==> src/rtl/pulse_decoder.sv <==
// Sequenced binary-to-one-hot decoder: latches an accepted code, drives its
// output line for PULSE_LEN cycles, then holds all lines low for GAP_LEN cycles.
//
// state | meaning
// IDLE  | waiting for code_valid; code_ready high unless in reset
// DRIVE | one-hot pulse on out[code_q]; done on the last cycle
// GAP   | quiet period, all outputs low, requests ignored
module pulse_decoder #(
  parameter int CODE_W    = 3,
  parameter int PULSE_LEN = 4,
  parameter int GAP_LEN   = 1
) (
  input  logic                     clk,
  input  logic                     rst,
  input  logic [CODE_W-1:0]        code,
  input  logic                     code_valid,
  output logic                     code_ready,
  output logic [(1<<CODE_W)-1:0]   out,
  output logic                     busy,
  output logic                     done
);

  localparam int OUT_W = 1 << CODE_W;
  localparam int MAX_LEN = (PULSE_LEN > GAP_LEN) ? PULSE_LEN : GAP_LEN;
  localparam int CNT_W = $clog2(MAX_LEN) + 1;
  localparam logic [CNT_W-1:0] PULSE_LD = CNT_W'(PULSE_LEN - 1);
  localparam logic [CNT_W-1:0] GAP_LD   = (GAP_LEN > 0) ? CNT_W'(GAP_LEN - 1) : '0;

  typedef enum logic [1:0] {IDLE, DRIVE, GAP} state_t;

  state_t            state, state_nx;
  logic [CNT_W-1:0]  cnt, cnt_nx;
  logic [CODE_W-1:0] code_q, code_nx;
  logic [OUT_W-1:0]  out_nx;
  logic              busy_nx, done_nx;

  assign code_ready = (state == IDLE) && !rst;

  always_ff @(posedge clk) begin
    if (rst) begin
      state  <= IDLE;
      cnt    <= '0;
      code_q <= '0;
      out    <= '0;
      busy   <= 1'b0;
      done   <= 1'b0;
    end else begin
      state  <= state_nx;
      cnt    <= cnt_nx;
      code_q <= code_nx;
      out    <= out_nx;
      busy   <= busy_nx;
      done   <= done_nx;
    end
  end

  always_comb begin
    state_nx = state;
    cnt_nx   = cnt;
    code_nx  = code_q;
    case (state)
      IDLE: begin
        if (code_valid) begin
          code_nx  = code;
          cnt_nx   = PULSE_LD;
          state_nx = DRIVE;
        end
      end
      DRIVE: begin
        if (cnt == '0) begin
          if (GAP_LEN > 0) begin
            state_nx = GAP;
            cnt_nx   = GAP_LD;
          end else begin
            state_nx = IDLE;
          end
        end else begin
          cnt_nx = cnt - CNT_W'(1);
        end
      end
      GAP: begin
        if (cnt == '0) state_nx = IDLE;
        else           cnt_nx   = cnt - CNT_W'(1);
      end
      default: state_nx = IDLE;
    endcase

    // Outputs are computed from the next state so they register alongside it.
    out_nx  = (state_nx == DRIVE) ? (OUT_W'(1) << code_nx) : '0;
    busy_nx = (state_nx != IDLE);
    done_nx = (state_nx == DRIVE) && (cnt_nx == '0);
  end

endmodule

==> config.mk <==
export PLATFORM = ihp-sg13g2
export DESIGN_NAME = pulse_decoder
export DESIGN_NICKNAME = d
export VERILOG_FILES = /design/src/rtl/pulse_decoder.sv
export SDC_FILE = /design/constraint.sdc
export NUM_CORES = 1
export LEC_CHECK = 0
export ABC_AREA = 1
export BUFFER_PORTS_ARGS = -buffer_cell sg13g2_buf_2
export CAP_MARGIN = 20
export CORE_AREA = 20 20 83 86
export DETAILED_ROUTE_END_ITERATION = 8
export DIE_AREA = 0 0 103 106
export SLEW_MARGIN = 20
export SYNTH_ARGS = -nofsm -noshare
export SYNTH_HDL_FRONTEND = slang
export SYNTH_SLANG_ARGS = --single-unit
==> constraint.sdc <==
create_clock -name clk -period 1.6 [get_ports clk]
set_input_delay 0.24 -clock clk [delete_from_list [all_inputs] [get_ports clk]]
set_output_delay 0.24 -clock clk [all_outputs]
set_load 0.01 [all_outputs]
==> ihp-sg13g2_excerpts/config.mk <==
# Excerpt of ihp-sg13g2/config.mk
# A value set with ?= is a default, which the design's own settings replace.
export DONT_USE_CELLS += \
sg13g2_lgcp_1 \
sg13g2_sighold \
sg13g2_slgcp_1 \
sg13g2_dfrbp_2
export CORE_MARGIN ?= 17.5
export PLACE_DENSITY ?= 0.65
export MIN_ROUTING_LAYER    ?= Metal2
export MAX_ROUTING_LAYER    ?= Metal5
==> ihp-sg13g2_excerpts/tech.lef <==
# Excerpt of ihp-sg13g2/lef/sg13g2_tech.lef
LAYER Metal2
  TYPE ROUTING ;
  DIRECTION VERTICAL ;
  PITCH 0.48 ;
  WIDTH 0.20 ;
END Metal2
LAYER Metal3
  TYPE ROUTING ;
  DIRECTION HORIZONTAL ;
  PITCH 0.42 ;
  WIDTH 0.20 ;
END Metal3
LAYER Metal4
  TYPE ROUTING ;
  DIRECTION VERTICAL ;
  PITCH 0.48 ;
  WIDTH 0.20 ;
END Metal4
LAYER Metal5
  TYPE ROUTING ;
  DIRECTION HORIZONTAL ;
  PITCH 0.42 ;
  WIDTH 0.20 ;
END Metal5
# Excerpt of ihp-sg13g2/lef/sg13g2_stdcell.lef
SITE CoreSite
  CLASS CORE ;
  SIZE 0.48 BY 3.78 ;
END CoreSite
==> ihp-sg13g2_excerpts/setRC.tcl <==
# Excerpt of ihp-sg13g2/setRC.tcl
# kohm/um and pF/um, for estimates until the routed wires are extracted.
set_layer_rc -layer Metal2 -resistance 2.53519E-03 -capacitance 1.69121E-04
set_layer_rc -layer Metal3 -resistance 1.54329E-03 -capacitance 1.82832E-04
set_layer_rc -layer Metal4 -resistance 6.31424E-04 -capacitance 1.66454E-04
set_layer_rc -layer Metal5 -resistance 6.84051E-04 -capacitance 8.57431E-05
set_wire_rc -signal -resistance 2.07259E-03 -capacitance 1.73072E-04
set_wire_rc -clock -resistance 2.48603E-03 -capacitance 1.44812E-04
==> ihp-sg13g2_excerpts/cells.lib <==
/* Excerpt of the cell library that the flow read, with its values unchanged. It holds, for a
   selection of cell families, the type with the most instances after synthesis of run 1. Some cells
   of the worst setup path after synthesis of run 1 are included. Some of that path's arcs have
   their delay table, in full. Further tables are examples, with their first few index points only.
   Everything else is left out. */
/* ihp-sg13g2/lib/sg13g2_stdcell_typ_1p20V_25C.lib */
library (sg13g2_stdcell_typ_1p20V_25C) {
  delay_model : table_lookup;
  capacitive_load_unit (1,pf);
  leakage_power_unit : "1pW";
  time_unit : "1ns";
  voltage_unit : "1V";
  input_threshold_pct_fall : 50;
  input_threshold_pct_rise : 50;
  nom_temperature : 25;
  nom_voltage : 1.2;
  output_threshold_pct_fall : 50;
  output_threshold_pct_rise : 50;
  slew_lower_threshold_pct_fall : 20;
  slew_lower_threshold_pct_rise : 20;
  slew_upper_threshold_pct_fall : 80;
  slew_upper_threshold_pct_rise : 80;
  operating_conditions (sg13g2_stdcell_typ_1p20V_25C) {
    process : 1;
    temperature : 25;
    voltage : 1.2;
  }
  lu_table_template (TIMING_DELAY_7x7ds1) {
    variable_1 : input_net_transition;
    variable_2 : total_output_net_capacitance;
  }
  power_lut_template (passive_POWER_7x1ds1) {
    variable_1 : input_transition_time;
  }
  cell (sg13g2_dfrbpq_1) {
    area : 48.9888;
    cell_leakage_power : 510.516;
    pin (Q) {
      direction : "output";
      function : "IQ";
    }
    pin (CLK) {
      direction : "input";
      capacitance : 0.00276968;
      rise_capacitance : 0.00296935;
      fall_capacitance : 0.00253673;
      internal_power () {
        rise_power (passive_POWER_7x1ds1) {
          index_1 ("0.0186, 0.0966");
          values ( \
            "0.0110468, 0.0106605" \
          );
        }
      }
    }
    pin (D) {
      direction : "input";
      capacitance : 0.00141962;
      rise_capacitance : 0.00140953;
      fall_capacitance : 0.00142972;
    }
    pin (RESET_B) {
      direction : "input";
      capacitance : 0.00508666;
      rise_capacitance : 0.00509659;
      fall_capacitance : 0.00507838;
    }
    ff (IQ,IQN) {
      clear : "RESET_B'";
      clocked_on : "CLK";
      next_state : "D";
    }
  }
  cell (sg13g2_nand2_1) {
    area : 7.2576;
    cell_leakage_power : 81.2456;
    pin (Y) {
      direction : "output";
      function : "!(A*B)";
    }
    pin (A) {
      direction : "input";
      capacitance : 0.00288593;
      rise_capacitance : 0.00292764;
      fall_capacitance : 0.00284422;
    }
    pin (B) {
      direction : "input";
      capacitance : 0.00297812;
      rise_capacitance : 0.00309603;
      fall_capacitance : 0.0028602;
    }
  }
  cell (sg13g2_nand2b_2) {
    area : 14.5152;
    pin (Y) {
      direction : "output";
      function : "!(!A_N*B)";
      timing () {
        related_pin : "A_N";
        timing_sense : positive_unate;
        timing_type : combinational;
        cell_rise (TIMING_DELAY_7x7ds1) {
          index_1 ("0.0186, 0.0966, 0.174, 0.3294, 0.6408, 1.263, 2.5074");
          index_2 ("0.001, 0.0468, 0.078, 0.1296, 0.216, 0.36, 0.6");
          values ( \
            "0.0679004, 0.13623, 0.179769, 0.251552, 0.371601, 0.570745, 0.902864", \
            "0.107314, 0.176272, 0.219833, 0.291523, 0.411156, 0.610886, 0.943022", \
            "0.133942, 0.204032, 0.247426, 0.319054, 0.438709, 0.63826, 0.970171", \
            "0.172589, 0.24539, 0.288625, 0.359612, 0.479198, 0.677945, 1.0105", \
            "0.227716, 0.306691, 0.349367, 0.420226, 0.53914, 0.737793, 1.06937", \
            "0.300297, 0.393859, 0.437776, 0.508459, 0.626295, 0.824276, 1.15468", \
            "0.395982, 0.512954, 0.56183, 0.633135, 0.750151, 0.946037, 1.2761" \
          );
        }
      }
    }
    pin (A_N) {
      direction : "input";
      capacitance : 0.00219968;
      rise_capacitance : 0.00223209;
      fall_capacitance : 0.00216728;
    }
    pin (B) {
      direction : "input";
      capacitance : 0.00561566;
      rise_capacitance : 0.00570838;
      fall_capacitance : 0.00552294;
    }
  }
  cell (sg13g2_nor2_1) {
    area : 7.2576;
    cell_leakage_power : 82.9235;
    pin (Y) {
      direction : "output";
      function : "!(A+B)";
    }
    pin (A) {
      direction : "input";
      capacitance : 0.00304068;
      rise_capacitance : 0.00301218;
      fall_capacitance : 0.00306918;
    }
    pin (B) {
      direction : "input";
      capacitance : 0.00291906;
      rise_capacitance : 0.00299277;
      fall_capacitance : 0.00284534;
    }
  }
  cell (sg13g2_nor2b_1) {
    area : 9.072;
    pin (Y) {
      direction : "output";
      function : "!(A+!B_N)";
      timing () {
        related_pin : "A";
        timing_sense : negative_unate;
        timing_type : combinational;
        cell_fall (TIMING_DELAY_7x7ds1) {
          index_1 ("0.0186, 0.0966, 0.174, 0.3294, 0.6408, 1.263, 2.5074");
          index_2 ("0.001, 0.0234, 0.039, 0.0648, 0.108, 0.18, 0.3");
          values ( \
            "0.0218649, 0.0737125, 0.108211, 0.165156, 0.260477, 0.419347, 0.684112", \
            "0.0430792, 0.119788, 0.157283, 0.215415, 0.310776, 0.469645, 0.734273", \
            "0.0544813, 0.15415, 0.198173, 0.261727, 0.359744, 0.518857, 0.783385", \
            "0.0687593, 0.205549, 0.262289, 0.339516, 0.449647, 0.615229, 0.880707", \
            "0.0872191, 0.280762, 0.358065, 0.460062, 0.597672, 0.79008, 1.07372", \
            "0.108967, 0.384378, 0.495463, 0.635317, 0.822715, 1.06855, 1.40809", \
            "0.130693, 0.515384, 0.677396, 0.882971, 1.1426, 1.48354, 1.92662" \
          );
        }
      }
    }
    pin (A) {
      direction : "input";
      capacitance : 0.00292348;
      rise_capacitance : 0.00299738;
      fall_capacitance : 0.00284958;
    }
    pin (B_N) {
      direction : "input";
      capacitance : 0.00226593;
      rise_capacitance : 0.00229613;
      fall_capacitance : 0.00223574;
    }
  }
  cell (sg13g2_o21ai_1) {
    area : 9.072;
    pin (Y) {
      direction : "output";
      function : "!((A1+A2)*B1)";
      timing () {
        related_pin : "A2";
        timing_sense : negative_unate;
        timing_type : combinational;
        cell_rise (TIMING_DELAY_7x7ds1) {
          index_1 ("0.0186, 0.0966, 0.174, 0.3294, 0.6408, 1.263, 2.5074");
          index_2 ("0.001, 0.0234, 0.039, 0.0648, 0.108, 0.18, 0.3");
          values ( \
            "0.0584838, 0.216364, 0.323736, 0.501108, 0.797254, 1.29094, 2.11355", \
            "0.0878974, 0.251992, 0.359716, 0.537206, 0.834034, 1.32767, 2.1505", \
            "0.108542, 0.286795, 0.394957, 0.572486, 0.869307, 1.3633, 2.186", \
            "0.138326, 0.351492, 0.466028, 0.646014, 0.942668, 1.43697, 2.25916", \
            "0.182284, 0.454787, 0.590403, 0.787454, 1.09313, 1.58775, 2.4096", \
            "0.246029, 0.602823, 0.773941, 1.01491, 1.36082, 1.8818, 2.7062", \
            "0.341258, 0.812032, 1.03885, 1.34698, 1.78162, 2.39048, 3.28783" \
          );
        }
      }
    }
    pin (A1) {
      direction : "input";
      capacitance : 0.00337155;
      rise_capacitance : 0.00346418;
      fall_capacitance : 0.00327892;
    }
    pin (A2) {
      direction : "input";
      capacitance : 0.0033406;
      rise_capacitance : 0.00352754;
      fall_capacitance : 0.00315366;
    }
    pin (B1) {
      direction : "input";
      capacitance : 0.00320963;
      rise_capacitance : 0.00329962;
      fall_capacitance : 0.00311964;
    }
  }
}
# Cells and area after synthesis of run 1, for the excerpt's cell types
[synth_cell_usage] cell="dfrbpq_1" n=18 total_area_um2=881.8
[synth_cell_usage] cell="nand2_1" n=17 total_area_um2=123.4
[synth_cell_usage] cell="nor2_1" n=16 total_area_um2=116.1
[synth_cell_usage] cell="nor2b_1" n=10 total_area_um2=90.7
[synth_cell_usage] cell="o21ai_1" n=2 total_area_um2=18.1
[synth_cell_usage] cell="nand2b_2" n=1 total_area_um2=14.5
[synth_cell_usage] cell="other types (13)" n=26 total_area_um2=235.9
[synth_cell_usage] cell="all cells" n=90 total_area_um2=1480.6

# Worst setup path after synthesis of run 1, arc by arc
# No wires, ideal clock.
[synth_launch] path_kind="flip-flop to flip-flop" launch_clock_arrival_ns=0.0000
[synth_path_arcs] cell="dfrbpq_1" pins="CLK->Q" edge_in_out="rise->fall" input_transition_ns=0.0000 fanout=6 output_load_pF=0.0235 arc_delay_ns=0.2004
[synth_path_arcs] cell="nor2_2" pins="A->Y" edge_in_out="fall->rise" input_transition_ns=0.0791 fanout=2 output_load_pF=0.0087 arc_delay_ns=0.0823
[synth_path_arcs] cell="nand2_2" pins="A->Y" edge_in_out="rise->fall" input_transition_ns=0.0615 fanout=9 output_load_pF=0.0296 arc_delay_ns=0.1091
[synth_path_arcs] cell="o21ai_1" pins="A2->Y" edge_in_out="fall->rise" input_transition_ns=0.1022 fanout=3 output_load_pF=0.0112 arc_delay_ns=0.1644
[synth_path_arcs] cell="nand2b_2" pins="A_N->Y" edge_in_out="rise->rise" input_transition_ns=0.1524 fanout=4 output_load_pF=0.0120 arc_delay_ns=0.1432
[synth_path_arcs] cell="nor2b_1" pins="A->Y" edge_in_out="rise->fall" input_transition_ns=0.0465 fanout=1 output_load_pF=0.0014 arc_delay_ns=0.0306
[synth_capture] arrival_time_ns=0.7301 required_time_ns=1.4824 slack_ns=0.7522

==> results of run 1 <==
## cell usage in the layout, fill, tap and decap left out
cell	synthesis	layout
buf_2	0	21
nor2_1	16	16
o21ai_1	2	2
nand2_2	2	2
nand2b_2	1	1
nor3_1	1	1
nand3_1	2	2
nand2_1	17	17
or2_1	1	1
nand2b_1	8	8
dfrbpq_1	18	18
nor2_2	1	1
inv_1	5	7
xor2_1	1	1
xnor2_1	1	1
a21oi_1	1	1
nor2b_1	10	10
a21oi_2	1	1
tiehi	1	18
buf_1	1	2
## power groups by stage
stage | combinational (mW) | sequential [mW] | clock [mW]
after floorplan | 0.214 | 0.749 | 0
after global placement | 0.290 | 0.745 | 0
after detailed placement | 0.294 | 0.747 | 0
after CTS | 0.295 | 0.737 | 0.171
after global routing | 0.329 | 0.742 | 0.189
final | 0.292 | 0.737 | 0.163
## registers in the layout, summed over array words and instances, names as in the netlist
register  flops
code_q        3
out           8
state         2
done          1
cnt           3
busy          1
## critical path, cell delays in order, from the launching register on
cell and delay (ns):
dfrbpq_1 0.24, nor2_2 0.09, nand2_2 0.05, buf_1 0.14, o21ai_1 0.20, nand2b_2 0.16
nor2b_1 0.04
## metrics by stage
stage                     instance area [um2]  hold WS (ns)
final                                    1810         0.223
after global routing                     1810         0.209
after global placement                   1760         0.298
after CTS                                1810         0.213
after detailed placement                 1760         0.294
after floorplan                          1600         0.269
## layer usage
metal | track usage, % | share of wire [%] | wire [um]
Metal2 | 7.86 | 53 | 1140
Metal3 | 5.40 | 46 | 992
Metal4 | 0 | 1.4 | 31
Metal5 | 0 | 0 | 0
## final timing paths
kind             from       end  slack, ns  cells after the start
max          state[1]    out[5]       0.57                      6
min               rst  state[0]       0.22                      2
max reg2reg  state[1]    out[5]       0.57                      6
min reg2reg    cnt[2]    cnt[2]       0.31                      2
## area by class of cell
cell class / count / area [um2] / area share (%)
clock buffer: 5 / 45.4 / 2.50
multi-input combinational: 65 / 557 / 30.7
timing repair buffer: 18 / 160 / 8.81
tie: 18 / 131 / 7.21
sequential: 18 / 882 / 48.6
inverter: 5 / 27.2 / 1.50
clock inverter: 2 / 10.9 / 0.601
## kinds of logic (layout without fill, tap and decap cells)
family                 after synthesis  count (layout)
AND/OR/NAND/NOR                     59              59
XOR/XNOR                             2               2
flip-flops                          18              18
other                                1              18
AO/OA/AOI/OAI                        4               4
buffers and inverters                6              30
==> impl_metrics.json, run 1 <==
{
  "run_status": "completed",
  "grt_pass1_vias": 615,
  "critPathRequiredTime_ns": 1.68,
  "cts_tree": "done",
  "grt_pass1_wl_um": 3540,
  "synth_xor_area_share_pct": 1.96,
  "switching_share_pct": 23.2,
  "antenna_found_initial": 0,
  "synth.most_common_cell": "dfrbpq_1",
  "comb_power_share_pct": 24.5,
  "place_ws_ns": 0.595,
  "cts_hold_buf": 0,
  "drv_cap": 0,
  "grt_max_degree": 9,
  "power_mw": 1.19,
  "skew_ns": 0.00847,
  "numClockSinks": 18,
  "synthMuxAreaShare_pct": 0,
  "setup_viol": 0,
  "total_switching_power_uw": 277,
  "initial_core_util_pct": 39.2,
  "finish.net_count": 137,
  "final_layout_size_suffix_gt1_share_pct": 19.8,
  "vdd_drop_max_uv": 3180,
  "postLayoutSetupSlackWorst_ns": 0.567,
  "synth-compound-area-share_pct": 2.82,
  "cts_setup_buffers": 0,
  "drtAntennaViolNets": 0,
  "clkTransAtPathRegs_ns": 0.06,
  "finish.utilization_pct": 48.0,
  "worst_slew_pin_slew_ns": 0.188,
  "crit_path_start_kind": "register",
  "p_int_uw": 914,
  "n_antenna_cell": 0,
  "yosysTopAreaCellShare_pct": 59.6,
  "fp.dieH_um": 106,
  "synth-simple-area-share_pct": 32.8,
  "drtIter0Drc": 26,
  "grt.total_usage_pct": 3.23,
  "tapCellCount": 0,
  "dpl.hpwl_um": 1770,
  "maxSlewHeadroom_pct": 92.5,
  "instances_no_fill": 131,
  "yosysSeqAreaShare_pct": 59.6,
  "synth_warnings": 1,
  "powerDensity_nw_per_um2": 657,
  "wl_um": 2170,
  "hold_viol": 0,
  "fin_crit_sh_pct": 64.6,
  "die_w_um": 103,
  "rows": 16,
  "cts_made_buffers": 5,
  "synthTopCellsByArea": "dfrbpq_1 (60%), nand2_1 (8.3%), nor2_1 (7.8%)",
  "core_region_area_um2": 3770,
  "wl_per_cell_um": 16.5,
  "htree_levels": 2,
  "yosys.area.top_type": "dfrbpq_1",
  "viasPerCell": 4.69,
  "fmax_mhz": 968,
  "place.gp.congestion": 0.484,
  "fillers": 240,
  "clockBufferDepth": 2,
  "boundaryPins": 17,
  "clk_latency_ns": 0.19,
  "ys_ff_latch": 18,
  "syn_area_um2": 1480,
  "finalMaxSlewViolations": 0,
  "fin_crit_ns": 1.03,
  "synth.distinct_cells": 19,
  "worstPathMaxFanout": 8,
  "critical_path_class": "register to register",
  "pwr-share-clk_pct": 13.7,
  "tns_ns": 0,
  "grt-ovfl-total": 0,
  "p_leak_nw": 127,
  "die_area_um2": 10900,
  "min-delay-path-class": "input port to register",
  "synth_top_flop_cell": "dfrbpq_1",
  "syn_inst": 90,
  "drv_fanout": 0,
  "area_growth_pct": 22.4,
  "drt_first_pass_iters": 4,
  "io_buffers": 16,
  "cp.arrival_ns": 1.11,
  "drc": 0,
  "synth_common_cells": "dfrbpq_1 (18), nand2_1 (17), nor2_1 (16), nor2b_1 (10), nand2b_1 (8)",
  "end_kind": "register",
  "ctsResizeCount": 0,
  "synth_comb_area_leader": "simple AND/OR/NAND/NOR gates",
  "post-place-cells": 124,
  "seqPwrFrac_pct": 61.8,
  "cts_root_buf": "buf_2",
  "vias": 614,
  "grt_setup_unrepaired": "false",
  "syn_area_per_cell_um2": 16.5
}
Power figures use the tool's default switching activity.
==> run 2: changes to the inputs <==
Clock period 1.6 ns to 0.9 ns, I/O delays scaled along.
==> impl_metrics.json, run 2 (synthesis gave the netlist of run 1 again) <==
{
  "startpoint": "state[1]",
  "core_region_area_um2": 3770,
  "final_layout_size_suffix_gt1_share_pct": 25.9,
  "dpl.hpwl_um": 1950,
  "final_cell_mix": "buf_2 (23), tiehi (18), dfrbpq_1 (16), nor2_1 (14), nand2_1 (13)",
  "vias": 644,
  "io_buffers": 16,
  "metal3_usage_pct": 5.60,
  "final_common_cell": "buf_2",
  "largest_reg_flops": 8,
  "boundaryPins": 17,
  "drv_cap": 0,
  "use_metal4_pct": 0,
  "grt_pass1_wl_um": 3950,
  "powerDensity_nw_per_um2": 1170,
  "wl_um": 2490,
  "reg2reg_from": "state[1]",
  "finish.net_count": 145,
  "finalMaxSlewViolations": 0,
  "die_area_um2": 10900,
  "cp.arrival_ns": 0.93,
  "place.gp.congestion": 0.479,
  "initial_core_util_pct": 39.2,
  "drt_first_pass_iters": 4,
  "critPathRequiredTime_ns": 0.96,
  "comb_power_share_pct": 28.1,
  "fin_crit_sh_pct": 96.4,
  "regArea_um2": 885,
  "tapCellCount": 0,
  "grt_setup_unrepaired": "true",
  "crit_path_start_kind": "register",
  "rows": 16,
  "tns_ns": 0,
  "area_growth_pct": 28.3,
  "p_leak_nw": 122,
  "pwr-share-clk_pct": 12.9,
  "run_status": "completed",
  "grt_max_degree": 8,
  "cts_made_buffers": 5,
  "clkTransAtPathRegs_ns": 0.06,
  "hold_viol": 0,
  "grt-ovfl-total": 0,
  "multi_input_area_um2": 579,
  "worstPathMaxFanout": 7,
  "seqPwrFrac_pct": 59.0,
  "critical_path_class": "register to register",
  "n_antenna_cell": 0,
  "maxSlewHeadroom_pct": 93.3,
  "largestRegisters": "out (8), cnt (3), code_q (3)",
  "wl_metal4_um": 51,
  "total_switching_power_uw": 534,
  "instances_no_fill": 139,
  "drtAntennaViolNets": 0,
  "worst_slew_pin_slew_ns": 0.167,
  "drv_fanout": 0,
  "htree_levels": 2,
  "fp.dieH_um": 106,
  "clk_latency_ns": 0.19,
  "busiest_layer": "Metal2",
  "wl_per_cell_um": 17.9,
  "p_int_mw": 1.68,
  "use_metal2_pct": 9.47,
  "skew_ns": 0.0109,
  "post-place-cells": 128,
  "grt_pass1_vias": 676,
  "clockBufferDepth": 2,
  "fmax_mhz": 1150,
  "cts_root_buf": "buf_2",
  "wl_metal3_um": 986,
  "grt.total_usage_pct": 3.62,
  "cts_tree": "done",
  "viasPerCell": 4.63,
  "drc": 0,
  "die_w_um": 103,
  "wirelength_metal2_um": 1450,
  "top_register": "out",
  "setup_viol": 0,
  "hold_start": "rst",
  "fillers": 236,
  "vdd_drop_max_uv": 5920,
  "min-delay-path-class": "input port to register",
  "fin_crit_ns": 0.868,
  "antenna_found_initial": 0,
  "numClockSinks": 18,
  "switching_share_pct": 24.1,
  "drtIter0Drc": 34,
  "end_kind": "register"
}
[run 2: layout make-up]
type,count,share of cell area (%)
sequential,18,46.6
multi-input combinational,65,30.5
timing repair buffer,26,11.7
tie,18,6.88
clock buffer,5,2.39
inverter,5,1.43
clock inverter,2,0.573
[run 2: final timing paths]
kind	cells after the start	to	slack, ns
worst max-delay path	6	out[5]	0.03
worst min-delay path	4	out[3]	0.19
worst max register to register	6	out[5]	0.03
worst min register to register	2	cnt[2]	0.32
[run 2: stage by stage]
step	cell area [um2]	hold slack (ns)	total power, mW	setup slack, ns	utilization, %
after floorplan	1600	0.269	1.71	0.0523	-
after global placement	1790	0.304	1.86	0.00437	47.3
after detailed placement	1790	0.305	1.88	-0.0153	47.3
after CTS	1860	0.181	2.18	0.0000611	49.3
after global routing	1900	0.173	2.35	-0.0869	50.3
final	1900	0.190	2.21	0.0322	50.3
[run 2: critical path: stages, from the launching register on]
cell and delay [ns]:
dfrbpq_2 0.21, nor2_2 0.06, nand2_2 0.10, nand2b_1 0.06
o21ai_1 0.09, nand2b_2 0.15, nor2b_1 0.07
[run 2: repair_timing]
action / CTS / global route
resized for setup: 2 / 8
hold buffers: 0 / 0
setup buffers: 2 / 2
setup endpoints to repair: 7 / 14
pin swaps: 2 / 3
[run 2: power by group through the flow]
stage                     clock (mW)  combinational [mW]  sequential, mW
final                          0.285               0.623            1.31
after global routing           0.339               0.696            1.31
after CTS                      0.300               0.577            1.30
after detailed placement           0               0.563            1.32
after global placement             0               0.552            1.31
after floorplan                    0               0.380            1.33
[run 2: per-layer routing]
metal / share of wire (%) / vias up
Metal5: 0 / -
Metal1: - / 366
Metal2: 58 / 266
Metal4: 2.1 / 0
Metal3: 40 / 12
